==> config.mk <==
export PLATFORM = asap7
export DESIGN_NAME = lifo_v2_flat
export DESIGN_NICKNAME = d
export VERILOG_FILES = /design/src/rtl/lifo_v2_pkg.sv /design/src/rtl/lifo_v2_if.sv /design/src/rtl/lifo_v2_ram.sv /design/src/rtl/lifo_v2.sv /design/src/flat_wrapper.sv
export SDC_FILE = /design/constraint.sdc
export NUM_CORES = 1
export LEC_CHECK = 0
export BUFFER_PORTS_ARGS = -buffer_cell BUFx2_ASAP7_75t_R
export CAP_MARGIN = 20
export CORE_ASPECT_RATIO = 1.5
export CORE_UTILIZATION = 55
export CORNER = TC
export DETAILED_ROUTE_END_ITERATION = 10
export GPL_ROUTABILITY_DRIVEN = 0
export GPL_TIMING_DRIVEN = 0
export PLACE_DENSITY_LB_ADDON = 0.15
export REMOVE_ABC_BUFFERS = 1
export SYNTH_ARGS = -nofsm -noshare
export SYNTH_HDL_FRONTEND = slang
export SYNTH_SLANG_ARGS = --single-unit
==> constraint.sdc <==
# times in ps, capacitances in fF
create_clock -name clk_i -period 300 [get_ports clk_i]
set_input_delay 30 -clock clk_i [delete_from_list [all_inputs] [get_ports clk_i]]
set_output_delay 30 -clock clk_i [all_outputs]
set_load 1 [all_outputs]
==> src/rtl/lifo_v2_pkg.sv <==
// lifo_v2_pkg: shared operation encoding and width helper for the lifo_v2 stack
package lifo_pkg;
    typedef enum logic [1:0] {OP_IDLE, OP_PUSH, OP_POP, OP_SWAP} lifo_op_t;
    function automatic int lifo_uw(input int depth);
        return $clog2(depth + 1);
    endfunction
endpackage

==> src/rtl/lifo_v2_if.sv <==
// lifo_v2_if: producer/consumer bus of the lifo_v2 stack
//   master: drives data_i, wrreq_i, rdreq_i; observes q_o, flags, usedw_o, ovf_o, udf_o
//   slave : the stack itself
interface lifo_v2_if
    import lifo_pkg::*;
#(
    parameter int DWIDTH = 8,
    parameter int DEPTH  = 8
) ();
    localparam int UW = lifo_uw(DEPTH);
    logic [DWIDTH-1:0] data_i;
    logic              wrreq_i;
    logic              rdreq_i;
    logic [DWIDTH-1:0] q_o;
    logic              empty_o;
    logic              full_o;
    logic              almost_empty_o;
    logic              almost_full_o;
    logic [UW-1:0]     usedw_o;
    logic              ovf_o;
    logic              udf_o;
    modport master (
        output data_i, wrreq_i, rdreq_i,
        input  q_o, empty_o, full_o, almost_empty_o, almost_full_o, usedw_o, ovf_o, udf_o
    );
    modport slave (
        input  data_i, wrreq_i, rdreq_i,
        output q_o, empty_o, full_o, almost_empty_o, almost_full_o, usedw_o, ovf_o, udf_o
    );
endinterface

==> src/rtl/lifo_v2_ram.sv <==
// lifo_v2_ram: DEPTH x DWIDTH storage, one sync write port, two async read ports
//   clk_i, we, waddr, wdata: write port; raddr1/rdata1, raddr2/rdata2: read ports
module lifo_v2_ram #(
    parameter int DWIDTH = 8,
    parameter int DEPTH  = 8,
    parameter int AW     = 3
) (
    input  logic              clk_i,
    input  logic              we,
    input  logic [AW-1:0]     waddr,
    input  logic [DWIDTH-1:0] wdata,
    input  logic [AW-1:0]     raddr1,
    input  logic [AW-1:0]     raddr2,
    output logic [DWIDTH-1:0] rdata1,
    output logic [DWIDTH-1:0] rdata2
);
    logic [DWIDTH-1:0] mem [DEPTH];
    always_ff @(posedge clk_i)
        if (we) mem[waddr] <= wdata;
    assign rdata1 = mem[raddr1];
    assign rdata2 = mem[raddr2];
endmodule

==> src/rtl/lifo_v2.sv <==
// lifo_v2: any-depth word stack with swap, thresholds, show-ahead option, ovf/udf pulses
//   clk_i, srst_i (sync, active-high); bus: lifo_v2_if.slave (data/requests in, q/flags/count out)
module lifo_v2
    import lifo_pkg::*;
#(
    parameter int DWIDTH       = 8,
    parameter int DEPTH        = 8,
    parameter bit SHOWAHEAD    = 1'b0,
    parameter int ALMOST_FULL  = 6,
    parameter int ALMOST_EMPTY = 2
) (
    input logic      clk_i,
    input logic      srst_i,
    lifo_v2_if.slave bus
);
    localparam int UW = lifo_uw(DEPTH);
    localparam int AW = $clog2(DEPTH);
    localparam logic [UW-1:0] DEPTH_U = UW'(DEPTH);
    localparam logic [UW-1:0] AF_U    = UW'(ALMOST_FULL);
    localparam logic [UW-1:0] AE_U    = UW'(ALMOST_EMPTY);
    logic [UW-1:0]     cnt, cnt_n;
    logic [DWIDTH-1:0] q, rd1, rd2;
    logic              empty, full, a_empty, a_full, ovf, udf;
    logic              wr, rd, is_empty, is_full;
    lifo_op_t          op;
    assign wr       = bus.wrreq_i;
    assign rd       = bus.rdreq_i;
    assign is_empty = cnt == '0;
    assign is_full  = cnt == DEPTH_U;
    // a push+pop on an empty stack degrades to a plain push
    always_comb begin
        op    = (wr && rd && !is_empty) ? OP_SWAP :
                (wr && (rd || !is_full)) ? OP_PUSH :
                (rd && !wr && !is_empty) ? OP_POP : OP_IDLE;
        cnt_n = op == OP_PUSH ? cnt + 1'b1 :
                op == OP_POP  ? cnt - 1'b1 : cnt;
    end
    lifo_v2_ram #(.DWIDTH(DWIDTH), .DEPTH(DEPTH), .AW(AW)) u_ram (
        .clk_i  (clk_i),
        .we     (op == OP_PUSH || op == OP_SWAP),
        .waddr  (AW'(op == OP_SWAP ? cnt - 1'b1 : cnt)),
        .wdata  (bus.data_i),
        .raddr1 (AW'(cnt - 1'b1)),
        .raddr2 (AW'(cnt - UW'(2))),
        .rdata1 (rd1),
        .rdata2 (rd2)
    );
    // flags come from the next count so they are exact right after the edge
    always_ff @(posedge clk_i) begin
        if (srst_i) begin
            cnt     <= '0;
            empty   <= 1'b1;
            full    <= 1'b0;
            a_empty <= 1'b1;
            a_full  <= 1'b0;
            q       <= '0;
            ovf     <= 1'b0;
            udf     <= 1'b0;
        end else begin
            cnt     <= cnt_n;
            empty   <= cnt_n == '0;
            full    <= cnt_n == DEPTH_U;
            a_empty <= cnt_n < AE_U;
            a_full  <= cnt_n >= AF_U;
            ovf     <= wr && !rd && is_full;
            udf     <= rd && is_empty;
            if (SHOWAHEAD)
                q <= (op == OP_PUSH || op == OP_SWAP) ? bus.data_i :
                     (op == OP_POP && cnt >= UW'(2)) ? rd2 : q;
            else
                q <= (op == OP_POP || op == OP_SWAP) ? rd1 : q;
        end
    end
    assign bus.q_o            = q;
    assign bus.empty_o        = empty;
    assign bus.full_o         = full;
    assign bus.almost_empty_o = a_empty;
    assign bus.almost_full_o  = a_full;
    assign bus.usedw_o        = cnt;
    assign bus.ovf_o          = ovf;
    assign bus.udf_o          = udf;
endmodule

==> src/flat_wrapper.sv <==
// flat-port wrapper written by rule: the top's interface ports become plain ports
module lifo_v2_flat import lifo_pkg::*;
#(
    parameter int DWIDTH       = 8,
    parameter int DEPTH        = 8,
    parameter bit SHOWAHEAD    = 1'b0,
    parameter int ALMOST_FULL  = 6,
    parameter int ALMOST_EMPTY = 2
)
  (clk_i, srst_i, bus_data_i, bus_wrreq_i, bus_rdreq_i, bus_q_o, bus_empty_o, bus_full_o, bus_almost_empty_o, bus_almost_full_o, bus_usedw_o, bus_ovf_o, bus_udf_o);
  lifo_v2_if #(.DWIDTH(DWIDTH), .DEPTH(DEPTH)) bus_i ();
  input logic clk_i;
  input logic srst_i;
  input wire logic [$bits(bus_i.data_i)-1:0] bus_data_i;
  input wire logic [$bits(bus_i.wrreq_i)-1:0] bus_wrreq_i;
  input wire logic [$bits(bus_i.rdreq_i)-1:0] bus_rdreq_i;
  output wire logic [$bits(bus_i.q_o)-1:0] bus_q_o;
  output wire logic [$bits(bus_i.empty_o)-1:0] bus_empty_o;
  output wire logic [$bits(bus_i.full_o)-1:0] bus_full_o;
  output wire logic [$bits(bus_i.almost_empty_o)-1:0] bus_almost_empty_o;
  output wire logic [$bits(bus_i.almost_full_o)-1:0] bus_almost_full_o;
  output wire logic [$bits(bus_i.usedw_o)-1:0] bus_usedw_o;
  output wire logic [$bits(bus_i.ovf_o)-1:0] bus_ovf_o;
  output wire logic [$bits(bus_i.udf_o)-1:0] bus_udf_o;
  assign bus_i.data_i = bus_data_i;
  assign bus_i.wrreq_i = bus_wrreq_i;
  assign bus_i.rdreq_i = bus_rdreq_i;
  assign bus_q_o = bus_i.q_o;
  assign bus_empty_o = bus_i.empty_o;
  assign bus_full_o = bus_i.full_o;
  assign bus_almost_empty_o = bus_i.almost_empty_o;
  assign bus_almost_full_o = bus_i.almost_full_o;
  assign bus_usedw_o = bus_i.usedw_o;
  assign bus_ovf_o = bus_i.ovf_o;
  assign bus_udf_o = bus_i.udf_o;
  lifo_v2 #(.DWIDTH(DWIDTH), .DEPTH(DEPTH), .SHOWAHEAD(SHOWAHEAD), .ALMOST_FULL(ALMOST_FULL), .ALMOST_EMPTY(ALMOST_EMPTY)) u_core (.clk_i(clk_i), .srst_i(srst_i), .bus(bus_i));
endmodule
; Yosys cells after proc, flatten, opt, wreduce, memory -nomap -nowiden
; Memory sizes are Yosys's and may differ from the RTL's. A register that Yosys moved wholly into a read port is not among the register bits.
; Cells that the tools add are included.
; Widths: inputs -> output; s select.
[totals]
ramBits = 64
n_memories = 1
out_inout_bits = 18
wordCells = 42
regBits = 10
[memory_table]
columns = name, depth, width, rd, rd_ports_with_merged_regs, write_ports, line
row1 = u_core.u_ram.mem, 8, 8, 1, 1, 1, lifo_v2_ram.sv:17  ; logic [DWIDTH-1:0] mem [DEPTH];
[op_classes]
addsub = 2
reduce_logical = 17
n_lt_le_gt_ge = 2
n_mux = 8
eq_ne = 5
[ops]
columns = operator, n
row1 = $eq 4x4->1 const B, 2
row2 = $logic_and 1x1->1, 8
row3 = $logic_not 4->1, 2
row4 = $mux 4, 2
row5 = $mux 2, 3
row6 = $add 4x1->4 const B, 1
row7 = $eq 2x2->1 const B, 2
row8 = $ge 4x3->1 const B, 1
row9 = $logic_not 1->1, 4
row10 = $lt 4x2->1 const B, 1
row11 = $sub 4x1->4 const B, 1
row12 = $logic_or 1x1->1, 3
row13 = $mux 3, 1
row14 = $eq 2x1->1 const B, 1
row15 = $mux 1, 2

; Logic depth before layout (Yosys ltp)
[logic_depth]
word_depth = 10
mapped_depth = 9
mapped_depth_nobuf = 6

; Hierarchy
; From an unflattened synthesis, not the netlist that was laid out.
[unflattened]
hier_cells = 552
hier_area_um2 = 68.336
[modules_own_cells]
columns = mod, n_inst, cells_each, seq_area_each_um2, area_per_inst_um2
row1 = lifo_v2_ram, 1, 437, 18.662, 53.552
row2 = lifo_v2, 1, 115, 5.249, 14.784

; Worst setup path after synthesis
; No wires, ideal clock.
[synth_timing]
path_type = flip-flop to flip-flop
startpoint = register u_core.cnt[0] (netlist: u_core.bus.usedw_o[0])
endpoint = memory u_core.u_ram.mem[3][7]
path_slack_ps = 54.0
path_stages_with_launch = 9
setup_time_ps = 17.5
t_arrival_ps = 228.5
n_path_buf = 4
cell_sequence = DFFHQNx1 > BUFx6f > BUFx6f > OR4x1 > AO21x1 > BUFx6f > BUFx6f > NAND2x1 > OA21x2
[synth_between]
elab_chain_len = 10
elab_cells_between_ends = 18
cone_classes = add/sub: 1 / eq/ne: 3 / mux: 6 / reduce/logical: 8
[synth_rtl]
columns = item, line
row1 = from (decl), lifo_v2.sv:21  ; logic [UW-1:0] cnt, cnt_n;
row2 = from (signal assigned), lifo_v2.sv:60  ; cnt <= cnt_n;
row3 = $eq 4x4->1 or $logic_not 4->1 (tied branches), "lifo_v2.sv:29, lifo_v2.sv:28"
row4 = $logic_not 1->1 (on tied branches), "lifo_v2.sv:33, lifo_v2.sv:32, lifo_v2.sv:34"
row5 = $logic_or 1x1->1 or $logic_and 1x1->1 (tied branches), "lifo_v2.sv:33, lifo_v2.sv:34"
row6 = $logic_and 1x1->1 or $mux 2 (tied branches), "lifo_v2.sv:33, lifo_v2.sv:34"
row7 = $mux 2, lifo_v2.sv:33  ; (wr && (rd || !is_full)) ? OP_PUSH :
row8 = $mux 2, lifo_v2.sv:32  ; op = (wr && rd && !is_empty) ? OP_SWAP :
row9 = $eq 2x1->1 or $eq 2x2->1 (tied branches), "lifo_v2.sv:40, lifo_v2.sv:41"
row10 = $logic_or 1x1->1, lifo_v2.sv:40  ; .we (op == OP_PUSH || op == OP_SWAP),
row11 = $mux 1, lifo_v2_ram.sv:19  ; if (we) mem[waddr] <= wdata;
row12 = $mux 1 (implied by the code), lifo_v2_ram.sv:19
row13 = to (decl), lifo_v2_ram.sv:17
; Parallel ways exist; a longest one is shown, timed or not.

; Worst setup path after layout
[layout_timing]
startpoint = register u_core.cnt[0] (netlist: u_core.bus.usedw_o[0])
endpoint = register u_core.q[6] (netlist: u_core.bus.q_o[6]) (read register of u_core.u_ram.mem)
[layout_between]
elab_chain_len = 8
elab_cells_between_ends = 15
cone_classes = add/sub: 1 / eq/ne: 3 / mux: 3 / reduce/logical: 8
[layout_rtl]
columns = item, line
row1 = $eq 4x4->1 or $logic_not 4->1 (tied branches), "lifo_v2.sv:29, lifo_v2.sv:28"
row2 = $logic_not 1->1 (on tied branches), "lifo_v2.sv:33, lifo_v2.sv:32, lifo_v2.sv:34"
row3 = $logic_or 1x1->1 or $logic_and 1x1->1 (tied branches), "lifo_v2.sv:33, lifo_v2.sv:34"
row4 = $logic_and 1x1->1 or $mux 2 (tied branches), "lifo_v2.sv:33, lifo_v2.sv:34"
row5 = $mux 2, lifo_v2.sv:33
row6 = $mux 2, lifo_v2.sv:32
row7 = $eq 2x2->1, lifo_v2.sv:71  ; q <= (op == OP_POP || op == OP_SWAP) ? rd1 : q;
row8 = $logic_or 1x1->1, lifo_v2.sv:71
row9 = to (decl), lifo_v2.sv:22  ; logic [DWIDTH-1:0] q, rd1, rd2;
; Parallel ways exist; a longest one is shown, timed or not.
; A chain may end at the register's enable or synchronous reset.

==> summary.txt <==
Type of the worst min-delay path: input pin to flip-flop
Clock Latency Late Sink: 63 ps
Grt total ovfl: 0
RR Startpoint: u_core.bus.usedw_o[0]
Layout Nets: 468
Total iterations of the first detailed-routing run: 4
Top delay family on crit path: compound AO/OA/AOI/OAI gates
Worst Hold Depth: 3
M2 WL: 418 um
Global Route Usage Sum: 0.0910
Ys flop type: DFFHQNx1
Hold worst-path end: u_core.bus.q_o[3]
Die area: 152 um2
Highest-count cells in the layout ignoring fill and taps: DFFHQNx1, OA21x2, NAND2x1
Core area: 104 um2
Peak supply drop: 0.00336 V
Power Internal: 0.759 mW
Initial Util: 0.561
H-tree Lvls: 3
R2r setup slk: 8 ps
DRC viols: 0
Placed insts: 513
Flops & latches, synth: 82
DIE WIDTH: 10.4 um
CTS tree: done
CP Data Arrival Time: 343 ps
Final setup fails: 0
Clock skew: 3.83 ps
Final TNS setup: 0 ps
Wire length on M4: 76 um
Final Critical Period: 292 ps
Total CTS buffers: 9
Pre-CTS setup slack: -172 ps
Antenna-violating nets left: 0
Ys async rst share: 0
Final HPWL DP: 688 um
Largest fanout on the critical path: 12
Row cnt: 46
Syn_area_per_cell: 0.137 um2
Clock sinks: 82
Max-slew violation count: 0
Io pins: 30
Largest net degree at the start of global routing: 20
WL/cell: 1.98 um
Critical R2R Capture: u_core.bus.q_o[6]
WS Path Type: flip-flop to flip-flop
Clk slew on worst S/H paths: 23 ps
DRT iter0 DRCs: 57
Port Buffers: 29
Unrepaired setup endpoints after global routing: false
Clk pwr share: 0.169
Ant. Diodes: 0
Die height: 14.6 um
Worst-Margin Slew: 91.7 ps
Hold Startpoint: srst_i
Worst Path Buf+Inv: 0
Fraction of synthesized cell area taken by the top area cell type: 0.410
Distinct cell type count after synthesis: 40
Crit path cell chain: NAND2x1 > OA21x2 > NAND2x1 > AO221x1 > OAI21x1
Vias per inst: 6.93
Global-route wire length before repair: 1740 um
Number of global-route vias before repair: 3560
Via count: 3809
Power density cells: 16800 mW/mm2
Most common cell after layout, fill and taps aside: DFFHQNx1
Clock root buffer: BUFx4
Worst path slowest cell: DFFHQNx3
Required time worst endpoint: 351 ps
M3 WL: 556 um
Post-route clock period utilization: 0.974
Setup slack after layout: 7.95 ps
Psw: 0.293 mW
CP startpoint kind: flip-flop
Combinational share of power: 0.306
P_leak: 56.3 nW
Sw frac: 0.279
Placed inst area: 59.0 um2
Synth area leader: DFFHQNx1
Worst reg2reg path depth: 5
Seq/Total Area, Yosys: 0.410
Share of cells above drive strength 1: 0.434
F_max: 3.42 GHz
Status: finished clean
Sequential Power Share: 0.525
Dominant cells by area after synthesis: DFFHQNx1, OA21x2, NAND2x1
Area growth, synth to finish: 7.65%
Crit path top cell by count: NAND2x1
Total of max-cap violations: 0
WL final: 1090 um
Final hold vios: 0
Final Non-Filler Cells: 550
Max clock buf depth: 2
Yosys warns: 1
Critical Path End Type: flip-flop
Slew margin rel.: 0.713
Crit-path max cell delay: 98 ps
Fin area: 62.8 um2
Mapped Cells: 425
Post-Syn Area: 58.3 um2
## timing repair
item	4_1_cts	5_1_grt
resized for setup	13	0
setup endpoints to repair	85	21
hold buffers	9	1
pin swaps	1	0
hold endpoints to repair	63	1
setup buffers	9	5
## sequential cells by signal, summed over array words and instances, names as in the netlist
register                   cells
u_core.bus.q_o                 8
u_core.bus.udf_o               1
u_core.bus.ovf_o               1
u_core.bus.almost_empty_o      1
u_core.bus.almost_full_o       1
u_core.bus.full_o              1
u_core.bus.usedw_o             4
u_core.bus.empty_o             1
u_core.u_ram.mem              64
## metrics by stage
stage	util	hold slack, ps	power (mW)
2_1_floorplan	-	24.7	0.828
3_3_place_gp	0.568	59.1	0.871
3_5_place_dp	0.568	59.0	0.876
4_1_cts	0.599	0.0528	1.05
5_1_grt	0.604	9.36	1.08
6_report	0.604	10.7	1.05
## power by group through the flow
stage          registers [mW]  logic [mW]  clock network [mW]
6_report                0.552       0.322               0.178
5_1_grt                 0.558       0.338               0.188
4_1_cts                 0.553       0.320               0.179
3_5_place_dp            0.570       0.306                   0
3_3_place_gp            0.569       0.303                   0
2_1_floorplan           0.562       0.267                   0
## worst max-delay path by stage
| stage | startpoint | to | slack [ps] | depth (start not counted) |
|---|---|---|---|---|
| 2_1_floorplan | u_core.bus.usedw_o[1] | u_core.bus.full_o | -82 | 6 |
| 3_3_place_gp | u_core.bus.usedw_o[1] | u_core.bus.q_o[2] | -175 | 5 |
| 3_5_place_dp | u_core.bus.usedw_o[1] | u_core.bus.q_o[2] | -172 | 5 |
| 4_1_cts | u_core.bus.usedw_o[2] | u_core.bus.empty_o | 5 | 5 |
| 5_1_grt | u_core.bus.usedw_o[1] | u_core.bus.q_o[0] | 0.01 | 5 |
| 6_report | u_core.bus.usedw_o[0] | u_core.bus.q_o[6] | 8 | 5 |
## synth_stat cells, drive strengths merged (4+ instances only)
| master | n |
|---|---|
| BUF | 33 |
| AO21 | 35 |
| OAI22 | 4 |
| INV | 29 |
| OA222 | 4 |
| OA21 | 61 |
| AND4 | 7 |
| OR3 | 11 |
| AO31 | 4 |
| NOR2 | 20 |
| OA22 | 7 |
| AND3 | 9 |
| OR2 | 6 |
| DFFHQN | 82 |
| OA211 | 6 |
| NAND2 | 61 |
| AO221 | 6 |
| AND2 | 23 |
| OAI21 | 5 |
## worst min-delay path: cells and delay by family
kind | cells | cell delay (ps)
buffers and inverters | 2 | 44
AO/OA/AOI/OAI | 1 | 14
## metal layers
layer | part of all wire | track usage | vias up
M1 | - | - | 1505
M2 | 0.38 | 0.193 | 2085
M3 | 0.51 | 0.194 | 186
M4 | 0.070 | 0.0151 | 33
M5 | 0.033 | 0.0385 | 0
M6 | 0 | 0 | 0
M7 | 0 | 0 | -
## logic make-up after synthesis
| family | after synthesis | synth area share |
|---|---|---|
| AO/OA/AOI/OAI | 140 | 0.272 |
| XOR/XNOR | 2 | 0.00575 |
| buffers and inverters | 62 | 0.0935 |
| flip-flops | 82 | 0.410 |
| AND/OR/NAND/NOR | 139 | 0.219 |
## layout make-up
cell class / instances / area (um2)
clock buffer: 13 / 1.34
fill: 562 / 41.2
inverter: 29 / 1.43
multi-input combinational: 281 / 29.0
sequential: 82 / 24.0
tap: 92 / 2.68
timing repair buffer: 53 / 4.30
(Power assumes the default switching activity.)
